File: config.mk
export PLATFORM = asap7
export DESIGN_NAME = rrb_demux_flat
export DESIGN_NICKNAME = d
export VERILOG_FILES = /design/src/rtl/rrb_demux_if.sv /design/src/rtl/rrb_demux.sv /design/src/flat_wrapper.sv
export SDC_FILE = /design/constraint.sdc
export NUM_CORES = 1
export LEC_CHECK = 0
export BUFFER_PORTS_ARGS = -buffer_cell BUFx2_ASAP7_75t_R
export CAP_MARGIN = 40
export CORE_ASPECT_RATIO = 1.25
export CORE_UTILIZATION = 42
export CORNER = WC
export DETAILED_ROUTE_END_ITERATION = 7
export PLACE_DENSITY_LB_ADDON = 0.25
export SLEW_MARGIN = 15
export SYNTH_ARGS = -nofsm -noshare
export SYNTH_HDL_FRONTEND = slang
export SYNTH_SLANG_ARGS = --single-unit
export TNS_END_PERCENT = 50
File: constraint.sdc
# times in ps, capacitances in fF
create_clock -name clk -period 680 [get_ports clk]
set_input_delay 68 -clock clk [delete_from_list [all_inputs] [get_ports clk]]
set_output_delay 68 -clock clk [all_outputs]
set_load 0.5 [all_outputs]
File: src/rtl/rrb_demux_if.sv
// ---------------------------------------------------------------------------
// rrb_demux_if
// Handshake bundle for the rrb_demux return-path distributor.
//
// Upstream side : in_valid, in_ready, sel_one_hot, data_in
// Lane side     : out_valid, out_ready, data_out_bus (lane i on
//                 bits [(i+1)*width-1 -: width])
// Status        : sel_error (one-cycle drop pulse), drop_cnt (saturating)
//
// Modports:
//   master - the environment: drives the upstream word and the lane readies
//   slave  - the distributor itself
// ---------------------------------------------------------------------------
interface rrb_demux_if #(
    parameter int channels = 8,
    parameter int width    = 32
);
    logic                        in_valid;
    logic                        in_ready;
    logic [channels-1:0]         sel_one_hot;
    logic [width-1:0]            data_in;
    logic [channels-1:0]         out_valid;
    logic [channels-1:0]         out_ready;
    logic [channels*width-1:0]   data_out_bus;
    logic                        sel_error;
    logic [7:0]                  drop_cnt;

    modport master (
        output in_valid, sel_one_hot, data_in, out_ready,
        input  in_ready, out_valid, data_out_bus, sel_error, drop_cnt
    );

    modport slave (
        input  in_valid, sel_one_hot, data_in, out_ready,
        output in_ready, out_valid, data_out_bus, sel_error, drop_cnt
    );
endinterface

File: src/rtl/rrb_demux.sv
// ---------------------------------------------------------------------------
// rrb_demux
// Return-path distributor: steers each word of one shared stream into one of
// `channels` lanes selected by a one-hot select. Every lane owns a one-entry
// registered slot with valid/ready, so a stalled lane only blocks words that
// are addressed to it. Words with a non-one-hot select are accepted, dropped,
// flagged on sel_error for one cycle and counted in drop_cnt (saturating).
//
// Ports:
//   clk    - system clock, rising edge
//   reset  - synchronous, active-high
//   bus    - rrb_demux_if.slave: in_valid/in_ready/sel_one_hot/data_in,
//            out_valid/out_ready/data_out_bus, sel_error, drop_cnt
// ---------------------------------------------------------------------------
module rrb_demux #(
    parameter int channels = 8,
    parameter int width    = 32
) (
    input  logic         clk,
    input  logic         reset,
    rrb_demux_if.slave   bus
);

    logic [channels-1:0] vld_p1;
    logic [width-1:0]    data_p1 [channels];
    logic                sel_error_p1;
    logic [7:0]          drop_cnt_p1;

    logic [channels-1:0] lane_free;
    logic [channels-1:0] fill;
    logic                sel_legal;
    logic                in_ready;
    logic                accept;
    logic                drop;

    // Legal select means exactly one bit set; counted rather than
    // priority-decoded so that multi-bit selects are never silently steered.
    function automatic logic is_one_hot(input logic [channels-1:0] v);
        int unsigned n;
        n = 0;
        for (int i = 0; i < channels; i++) begin
            n = n + 32'(v[i]);
        end
        return (n == 1);
    endfunction

    function automatic logic [7:0] sat_inc(input logic [7:0] c);
        return (c == 8'hFF) ? c : c + 8'd1;
    endfunction

    // Stage p0: select decode and acceptance (combinational)
    always_comb begin
        lane_free = ~vld_p1 | bus.out_ready;
        sel_legal = is_one_hot(bus.sel_one_hot);
        in_ready  = 1'b0;
        if (!reset) begin
            // With a one-hot select the AND picks out exactly lane d's space.
            in_ready = sel_legal ? |(bus.sel_one_hot & lane_free) : 1'b1;
        end
        accept = bus.in_valid & in_ready;
        fill   = (accept && sel_legal) ? bus.sel_one_hot : '0;
        drop   = accept & ~sel_legal;
    end

    // Stage p1: lane slots and drop status registers
    always_ff @(posedge clk) begin
        if (reset) begin
            vld_p1       <= '0;
            sel_error_p1 <= 1'b0;
            drop_cnt_p1  <= 8'd0;
            for (int i = 0; i < channels; i++) begin
                data_p1[i] <= '0;
            end
        end else begin
            for (int i = 0; i < channels; i++) begin
                // A fill wins over a same-edge drain so one lane can stream
                // a word every cycle.
                if (fill[i]) begin
                    vld_p1[i]  <= 1'b1;
                    data_p1[i] <= bus.data_in;
                end else if (bus.out_ready[i]) begin
                    vld_p1[i]  <= 1'b0;
                end
            end
            sel_error_p1 <= drop;
            if (drop) begin
                drop_cnt_p1 <= sat_inc(drop_cnt_p1);
            end
        end
    end

    assign bus.in_ready  = in_ready;
    assign bus.out_valid = vld_p1;
    assign bus.sel_error = sel_error_p1;
    assign bus.drop_cnt  = drop_cnt_p1;

    for (genvar g = 0; g < channels; g++) begin : g_lane_out
        assign bus.data_out_bus[g*width +: width] = data_p1[g];
    end

endmodule
File: src/flat_wrapper.sv
// flat-port wrapper written by rule: the top's interface ports become plain ports
module rrb_demux_flat 
#(
    parameter int channels = 8,
    parameter int width    = 32
)
  (clk, reset, bus_in_valid, bus_sel_one_hot, bus_data_in, bus_out_ready, bus_in_ready, bus_out_valid, bus_data_out_bus, bus_sel_error, bus_drop_cnt);
  rrb_demux_if #(.channels(channels), .width(width)) bus_i ();
  input  logic clk;
  input  logic reset;
  input wire logic [$bits(bus_i.in_valid)-1:0] bus_in_valid;
  input wire logic [$bits(bus_i.sel_one_hot)-1:0] bus_sel_one_hot;
  input wire logic [$bits(bus_i.data_in)-1:0] bus_data_in;
  input wire logic [$bits(bus_i.out_ready)-1:0] bus_out_ready;
  output wire logic [$bits(bus_i.in_ready)-1:0] bus_in_ready;
  output wire logic [$bits(bus_i.out_valid)-1:0] bus_out_valid;
  output wire logic [$bits(bus_i.data_out_bus)-1:0] bus_data_out_bus;
  output wire logic [$bits(bus_i.sel_error)-1:0] bus_sel_error;
  output wire logic [$bits(bus_i.drop_cnt)-1:0] bus_drop_cnt;
  assign bus_i.in_valid = bus_in_valid;
  assign bus_i.sel_one_hot = bus_sel_one_hot;
  assign bus_i.data_in = bus_data_in;
  assign bus_i.out_ready = bus_out_ready;
  assign bus_in_ready = bus_i.in_ready;
  assign bus_out_valid = bus_i.out_valid;
  assign bus_data_out_bus = bus_i.data_out_bus;
  assign bus_sel_error = bus_i.sel_error;
  assign bus_drop_cnt = bus_i.drop_cnt;
  rrb_demux #(.channels(channels), .width(width)) u_core (.clk(clk), .reset(reset), .bus(bus_i));
endmodule
==> results.md, run 1 <==
- Outcome: finished clean
- XOR/XNOR share of the synthesized area: 0.00282
- Syn_nets: 1511
- Register area: 79.6 sq um
- Yosys top cell area share: 0.439
- Drt wl/cell: 2.71 microns
- Max-cap viol count: 0
- Worst-path fanout max: 62
- Multi-input logic area: 63.8 sq um
- Share of cells above drive strength 1: 0.420
- DR WL M3: 2260 microns
- Ys Warns: 1
- Register bit count reported by yosys: 273
- Starting density of the core: 0.426
- DRC viols: 0
- Synthesized area: 181 sq um
- First-pass GRT wire length: 6890 microns
- Fillcell total: 2193
- Port Buf Inserts: 324
- Worst setup SP type: flip-flop
- Count leader, synth: INVx1
- Cells after Synth: 1460
- Total wire length: 4710 microns
- Compound-Gate Fraction of Synth Area: 0.284
- CTS HTree Levels: 1
- Via-to-Cell Ratio: 7.29
- Dpl hpwl: 3260 microns
- Yosys cell types: 32
- Largest family of logic cells by synthesized area: compound AO/OA/AOI/OAI gates
- Synth cell count leaders: INVx1, DFFHQNx1, BUFx3
- Fin Setup TNS: 0 ps
- Post-synth top area cell: DFFHQNx1
- Die W: 20.6 microns
- Final nets: 1611
- WP data required: 774 ps
- Fmax: 1.73 GHz
- M4 WL: 495 microns
- Post-synthesis simple-gate area fraction: 0.0641
- Class of the most critical setup path: flip-flop to flip-flop
- # setup viols final: 0
- Slew Viols, Final: 0
- Iteration-0 DRC Markers: 322
- Ys async rst share: 0
- CTS max path bufs: 3
- Via count: 12677
- GRT Resource Usage Total: 0.105
- I/O pin count: 325
- Slew headroom: 0.264
- Post-CTS setup buffers: 0
- M2 wire length: 1810 microns
- Core ar.: 425 sq um
- Clk sink count: 273
- Routability cong.: 0.551
- Crit path time final: 579 ps
- Clock Tree Root: BUFx8
- Top cells by area, synth: DFFHQNx1, OA211x2, BUFx3, AO21x1, INVx1
- Post-synthesis sequential area ratio: 0.439
- Overflow after GRT: 0
- Pin count of the biggest net entering global routing: 126
- CTS tree: done
- Fin crit share: 0.851
- CP Data Arrival Time: 672 ps
- Drt pass-1 iters: 6
- VDD IR max: 1450 uV
- Leakage power: 2910 nW
- Final Skew: 12.5 ps
- Clk Latency, worst-skew pair: 123 ps
- Pwr/cell area: 3620 nW/um^2
- Clock Pin Slew Worst Setup and Hold Paths: 25 ps
- Num CTS Buffers: 16
- Number of antenna diodes: 0
- Chip height: 25.2 microns
- Post-DRT Antenna Nets: 0
- Number of global-route vias before repair: 11462
- Die area: 519 sq um
- CP Capture Type: flip-flop
- Hold Vio Cnt, Final: 0
- Rows: 85
- Post-synthesis adder-cell area fraction: 0.000724
- RSZ-0062 raised after global routing: false
- Ys flop type: DFFHQNx1
- Min-delay worst type: primary input to flip-flop
- Mean Syn Cell Area: 0.124 sq um
- Slew at the pin closest to its max-slew limit: 235 ps
- Area grow syn2layout: 8.04%
- Finished Core Util: 0.461
power by group:
part | switching [W] | internal, W
clock | 0.000129 | 0.000143
combinational | 0.0000309 | 0.0000202
sequential | 0.00000131 | 0.000382
total | 0.000161 | 0.000545
final timing paths:
path,end,startpoint,depth (start not counted),slack [ps]
max,u_core.data_p1[0][75]$_SDFFCE_PN0P_,u_core.bus.out_valid[0]$_SDFFE_PP0P_,7,101
min,u_core.bus.out_valid[4]$_SDFFE_PP0P_,bus_out_ready[4],4,6
max reg2reg,u_core.data_p1[0][75]$_SDFFCE_PN0P_,u_core.bus.out_valid[0]$_SDFFE_PP0P_,7,101
min reg2reg,u_core.bus.out_valid[7]$_SDFFE_PP0P_,u_core.bus.out_valid[7]$_SDFFE_PP0P_,2,107
cells by family after synthesis:
group | after synthesis
buffers and inverters | 581
AOI/OAI and AO/OA | 480
DFF | 273
and+or+nand+nor | 122
xor gates and xnor gates | 3
adders and majority gates | 1
layout by cell type, fill, tap and decap left out, drive strengths merged, types with 2 or more instances in the layout:
cell	n
AND5	2
AND3	12
OR3	3
INV	284
AOI21	11
BUF	407
NOR2	68
NOR3	2
OR2	10
AO21	202
OR4	6
NAND2	13
AND4	4
OA211	192
OA21	7
XNOR2	2
AO22	66
DFFHQN	273
critical path, stage by stage (launching register included):
cell and delay, ps:
DFFHQNx1 84, OR2x2 42, AO22x1 42, OA31x2 47, AND5x2 106, BUFx5 106, AO21x1 52, OA211x2 40
sequential cells by signal, summed over array words and instances (netlist names):
register and flops:
u_core.bus.sel_error 1, u_core.data_p1 256, u_core.bus.out_valid 8, u_core.bus.drop_cnt 8
metrics by stage:
| stage | hold WS [ps] | cells | instance area (sq um) | setup slack [ps] | power (W) |
|---|---|---|---|---|---|
| finish | 5.67 | 1740 | 196 | 101 | 0.000709 |
| global route | 0.234 | 1740 | 196 | 86.6 | 0.000725 |
| CTS | 0.134 | 1725 | 194 | 106 | 0.000709 |
| detailed placement | 104 | 1682 | 187 | 53.7 | 0.000447 |
| global placement | 106 | 1682 | 187 | 61.4 | 0.000447 |
| floorplan | 79.5 | 1460 | 181 | 158 | 0.000434 |
cell type report:
class | instances | area share
repair buffers | 382 | 0.148
well taps | 170 | 0.0253
inverters | 281 | 0.0630
multi-input cells | 606 | 0.326
clock buffers | 25 | 0.0305
flip-flops and latches | 273 | 0.407
clock inverters | 3 | 0.00134
what timing repair did:
item                                   4_1_cts  5_1_grt
endpoints found under the hold margin       18       18
resized for setup                            0        0
hold buffers                                15       13
per-layer routing:
| layer | share of wire | global-route usage | vias up |
|---|---|---|---|
| M6 | 0 | 0 | 0 |
| M7 | 0 | 0 | - |
| M2 | 0.39 | 0.243 | 6884 |
| M5 | 0.030 | 0.0233 | 0 |
| M3 | 0.48 | 0.212 | 834 |
| M4 | 0.11 | 0.0343 | 170 |
| M1 | - | - | 4789 |
Power figures use the tool's default switching activity.
==> run 2: changes to the inputs <==
Settings changed: CELL_PAD_IN_SITES_DETAIL_PLACEMENT set to 1, CELL_PAD_IN_SITES_GLOBAL_PLACEMENT set to 2, CORE_UTILIZATION 42 to 35.
==> results.md, run 2 (same netlist as run 1, synthesis figures left out) <==
- Hold-critical path depth: 4 (unchanged)
- VDD IR max: 1770 uV (+22%)
- Commonest non-fill, non-tap cells in the layout: BUFx2, INVx1, DFFHQNx1
- Core ar.: 510 sq um (+20%)
- Fin crit share: 0.884 (+0.0324)
- Most common cell after layout, fill and taps aside: BUFx2
- Die W: 22.4 microns (+8.6%)
- Slowest stage cell, crit path: NAND2x2
- M4 WL: 452 microns (-8.7%)
- Slew Viols, Final: 0 (unchanged)
- Register area: 79.6 sq um (unchanged)
- Final std cells w/o fill: 1754 (+0.80%)
- Min-delay worst type: primary input to flip-flop
- Port Buf Inserts: 324 (unchanged)
- Class of the most critical setup path: flip-flop to flip-flop
- CP Data Arrival Time: 696 ps (+24 ps)
- Critical path cell sequence: OA21x2 > OR4x1 > OA31x2 > AND5x2 > BUFx5 > NAND2x2 > OA211x2
- Rows: 93 (+9.4%)
- Max FFs per register: 256 (unchanged)
- RSZ-0062 raised after global routing: false
- Via-to-Cell Ratio: 7.34 (+0.79%)
- Die area: 613 sq um (+18%)
- Area grow syn2layout: 8.21%
- Clock Tree Root: BUFx8
- Number of antenna diodes: 0 (unchanged)
- Fin Setup TNS: 0 ps (unchanged)
- Fmax: 1.66 GHz (-3.7%)
- Crit path time final: 601 ps (+22.1 ps)
- Fillcell total: 3155 (+44%)
- Placed insts: 1694 (+0.71%)
- # setup viols final: 0 (unchanged)
- Clk sink count: 273 (unchanged)
- Share of cells above drive strength 1: 0.420 (-0.000739)
- I/O pin count: 325 (unchanged)
- Worst setup SP type: flip-flop
- First-pass GRT wire length: 7600 microns (+10%)
- CP Capture Type: flip-flop
- Post-DRT Antenna Nets: 0 (unchanged)
- Iteration-0 DRC Markers: 296 (-8.1%)
- Slew headroom: 0.156 (-0.108)
- Worst-path fanout max: 33 (-47%)
- Final Skew: 13.9 ps (+1.35 ps)
- Slew at the pin closest to its max-slew limit: 270 ps (+34.6 ps)
- Placement-stage worst setup slack: 50.9 ps (-2.79 ps)
- Clock Pin Slew Worst Setup and Hold Paths: 29 ps (+4 ps)
- DR WL M3: 2450 microns (+8.5%)
- Number of global-route vias before repair: 12017 (+4.8%)
- Chip height: 27.4 microns (+8.8%)
- GRT Resource Usage Total: 0.0994 (-0.00590)
- Routability cong.: 0.543 (-1.5%)
- Final nets: 1609 (-0.12%)
- Drt pass-1 iters: 4 (-2)
- Starting density of the core: 0.355 (-0.0709)
- Num CTS Buffers: 17 (+1)
- DRC viols: 0 (unchanged)
- CTS max path bufs: 3 (unchanged)
- Total wire length: 5240 microns (+11%)
- Outcome: finished clean
- Leakage power: 2900 nW (-0.45%)
- Worst setup margin: 79.1 ps (-22.1 ps)
- CTS HTree Levels: 1 (unchanged)
- Pin count of the biggest net entering global routing: 92 (-27%)
- Post_cts resized: 0 (unchanged)
- Worst path max stage delay: 125 ps (+18 ps)
- Reg2Reg Depth: 7 (unchanged)
- Via count: 12880 (+1.6%)
- Multi-input logic area: 63.8 sq um (unchanged)
- Drt wl/cell: 2.99 microns (+10%)
- Max-cap viol count: 0 (unchanged)
- Clk Latency, worst-skew pair: 124 ps (about the same)
- Pwr/cell area: 3740 nW/um^2 (+3.2%)
- Reg with most FFs: u_core.data_p1
- Dpl hpwl: 3490 microns (+7.0%)
- WP data required: 775 ps (+2 ps)
- Hold Vio Cnt, Final: 0 (unchanged)
- M2 wire length: 2180 microns (+20%)
- CTS tree: done
- Overflow after GRT: 0 (unchanged)
run 2: report_power, final:
group | switching [W] | total (W) | leakage (nW) | internal, W
combinational | 0.0000317 | 0.0000535 | 2070 | 0.0000197
clock | 0.000137 | 0.000296 | 146 | 0.000159
sequential | 0.00000132 | 0.000383 | 686 | 0.000381
total | 0.000170 | 0.000733 | 2900 | 0.000560
run 2: repair_timing:
item,CTS,global route
setup buffers,0,0
hold endpoints to repair,31,10
hold buffers,22,9
run 2: stage by stage:
step / instance area (sq um) / hold slack, ps / power, W / util
2_1_floorplan: 181 / 79.5 / 0.000434 / -
4_1_cts: 195 / 0.0969 / 0.000737 / 0.383
3_5_place_dp: 187 / 104 / 0.000448 / 0.367
5_1_grt: 196 / 0.280 / 0.000750 / 0.385
6_report: 196 / 4.52 / 0.000733 / 0.385
3_3_place_gp: 187 / 104 / 0.000448 / 0.367
run 2: worst paths after layout:
kind / from / endpoint / slack, ps
min: bus_out_ready[0] / u_core.bus.out_valid[0]$_SDFFE_PP0P_ / 5
max reg2reg: u_core.bus.out_valid[3]$_SDFFE_PP0P_ / u_core.data_p1[0][75]$_SDFFCE_PN0P_ / 79
min reg2reg: u_core.bus.out_valid[7]$_SDFFE_PP0P_ / u_core.bus.out_valid[7]$_SDFFE_PP0P_ / 106
max: u_core.bus.out_valid[3]$_SDFFE_PP0P_ / u_core.data_p1[0][75]$_SDFFCE_PN0P_ / 79
run 2: routing by layer:
layer  part of all wire  track usage
M2                 0.42        0.232
M3                 0.47        0.198
M4                0.086       0.0350
M5                0.030       0.0197
M6                    0            0
M7                    0            0
run 2: cell type report:
class / count / share of cell area
multi-input cells: 606 / 0.325
clock buffers: 25 / 0.0331
well taps: 186 / 0.0277
inverters: 281 / 0.0629
flip-flops and latches: 273 / 0.406
repair buffers: 379 / 0.143
clock inverters: 4 / 0.00223
run 2: critical path: cells and delay by family (launching register included):
| kind | cells | cell delay (ps) |
|---|---|---|
| simple gates | 3 | 240 |
| flops | 1 | 89 |
| compound gates | 3 | 164 |
| buf+inv | 1 | 62 |
==> run 3: changes to the inputs <==
Settings changed: CTS_BUF_LIST set to BUFx4_ASAP7_75t_R BUFx8_ASAP7_75t_R.
==> results.md, run 3 (same netlist as run 1, synthesis figures left out) <==
- Final std cells w/o fill: 1776 (+1.3%)
- Class of the most critical setup path: flip-flop to flip-flop
- Via-to-Cell Ratio: 7.32 (-0.30%)
- Port Buf Inserts: 324 (unchanged)
- Placed insts: 1694 (unchanged)
- GRT Resource Usage Total: 0.101 (+0.00152)
- Post_cts resized: 0 (unchanged)
- Post-CTS setup buffers: 0 (unchanged)
- Slowest stage cell, crit path: NAND2x2
- Chip height: 27.4 microns (unchanged)
- Core ar.: 510 sq um (unchanged)
- Most common cell after layout, fill and taps aside: BUFx2
- Clk sink count: 273 (unchanged)
- Pin count of the biggest net entering global routing: 92 (unchanged)
- Pwr/cell area: 4050 nW/um^2 (+8.3%)
- Routability cong.: 0.543 (unchanged)
- Reg with most FFs: u_core.data_p1
- Worst path bufs/invs: 1 (unchanged)
- Fin crit share: 0.875 (-0.00836)
- Fmax: 1.68 GHz (+0.95%)
- Number of antenna diodes: 0 (unchanged)
- Die area: 613 sq um (unchanged)
- Critical path cell sequence: OA21x2 > OR4x1 > OA31x2 > AND5x2 > BUFx5 > NAND2x2 > OA211x2
- Iteration-0 DRC Markers: 318 (+7.4%)
- Drt wl/cell: 2.97 microns (-0.71%)
- Reg2Reg Depth: 7 (unchanged)
- Number of global-route vias before repair: 12189 (+1.4%)
- Fin Setup TNS: 0 ps (unchanged)
- Post-DRT Antenna Nets: 0 (unchanged)
- Worst path max stage delay: 125 ps (about the same)
- Worst setup SP type: flip-flop
- DRC viols: 0 (unchanged)
- CTS HTree Levels: 2 (+1)
- I/O pin count: 325 (unchanged)
- # setup viols final: 0 (unchanged)
- Clk Latency, worst-skew pair: 118 ps (-6 ps)
- Drt pass-1 iters: 4 (unchanged)
- Slew headroom: 0.151 (-0.00567)
- Worst setup margin: 84.8 ps (+5.68 ps)
- Overflow after GRT: 0 (unchanged)
- Max-cap viol count: 0 (unchanged)
- Finished Core Util: 0.389 (+0.00475)
- Clock Pin Slew Worst Setup and Hold Paths: 22 ps (-7 ps)
- Placement-stage worst setup slack: 50.9 ps (unchanged)
- Slew Viols, Final: 0 (unchanged)
- WP data required: 775 ps (about the same)
- CTS max path bufs: 3 (unchanged)
- Die W: 22.4 microns (unchanged)
- Via count: 13003 (+0.95%)
- Fillcell total: 3170 (+0.48%)
- Rows: 93 (unchanged)
- Total wire length: 5270 microns (+0.53%)
- Share of cells above drive strength 1: 0.428 (+0.00803)
- Min-delay worst type: primary input to flip-flop
- Final nets: 1612 (+0.19%)
- Crit path time final: 595 ps (-5.68 ps)
- Outcome: finished clean
- CP Data Arrival Time: 690 ps (-6 ps)
- CP Capture Type: flip-flop
- Max FFs per register: 256 (unchanged)
- VDD IR max: 1520 uV (-14%)
- First-pass GRT wire length: 7660 microns (+0.83%)
- Leakage power: 2930 nW (+1.1%)
- Slew at the pin closest to its max-slew limit: 272 ps (+1.82 ps)
- Starting density of the core: 0.355 (unchanged)
- Worst-path fanout max: 33 (unchanged)
- Dpl hpwl: 3490 microns (unchanged)
- Num CTS Buffers: 37 (+20)
- Clock Tree Root: BUFx8
- CP Depth: 7 (unchanged)
- RSZ-0062 raised after global routing: false
- Area grow syn2layout: 9.55%
- Final Skew: 7.72 ps (-6.18 ps)
- Hold Vio Cnt, Final: 0 (unchanged)
- Commonest non-fill, non-tap cells in the layout: BUFx2, INVx1, DFFHQNx1
- CP top delay family: simple AND/OR/NAND/NOR gates
- Hold-critical path depth: 2 (-2)
- CTS tree: done
-- run 3: cell count changes in the layout (fill, tap and decap cells not counted), sizes merged --
cell | before | now
BUF | 404 | 427
INV | 285 | 284
-- run 3: worst register-to-register path: cells and delay by family (launching register included) --
kind / cells / stage delay [ps]
compound gates: 3 / 175
flops: 1 / 88
buf+inv: 1 / 62
simple gates: 3 / 247
-- run 3: where the power goes --
group | switching, W | internal, W
registers | 0.00000132 | 0.000382
clock network | 0.000141 | 0.000227
logic | 0.0000313 | 0.0000188
total | 0.000173 | 0.000628
-- run 3: metal layers --
metal	part of all wire	vias to the layer above	routed length, microns	GRT usage
M2	0.41	7245	2180	0.231
M3	0.46	738	2440	0.198
M6	0	0	0	0
M5	0.037	0	194	0.0250
M7	0	-	0	0
M4	0.088	208	464	0.0398
M1	-	4812	-	-
-- run 3: per-stage QoR --
stage	area, sq um	power, W	hold WS [ps]
finish	199	0.000804	6.72
detailed placement	187	0.000448	104
global route	199	0.000825	0.0346
global placement	187	0.000448	104
CTS	198	0.000809	1.12
floorplan	181	0.000434	79.5
-- run 3: timing repair --
action                     in CTS  in global routing
hold buffers                   11                  3
setup endpoints to repair       0                  0
hold endpoints to repair       12                  3
-- run 3: final cells by class --
class / instances / area (sq um) / share of cell area
clock buffers: 65 / 10.4 / 0.0521
clock inverters: 3 / 0.233 / 0.00117
inverters: 281 / 12.3 / 0.0621
multi-input cells: 606 / 63.8 / 0.321
flip-flops and latches: 273 / 79.6 / 0.401
well taps: 186 / 5.42 / 0.0273
repair buffers: 362 / 26.8 / 0.135
-- run 3: final timing paths --
kind / start / end / slack [ps]
worst max-delay path: u_core.bus.out_valid[3]$_SDFFE_PP0P_ / u_core.data_p1[0][73]$_SDFFCE_PN0P_ / 85
worst min-delay path: bus_data_in[24] / u_core.data_p1[1][120]$_DFFE_PP_ / 7
worst max register to register: u_core.bus.out_valid[3]$_SDFFE_PP0P_ / u_core.data_p1[0][73]$_SDFFCE_PN0P_ / 85
worst min register to register: u_core.bus.out_valid[7]$_SDFFE_PP0P_ / u_core.bus.out_valid[7]$_SDFFE_PP0P_ / 107
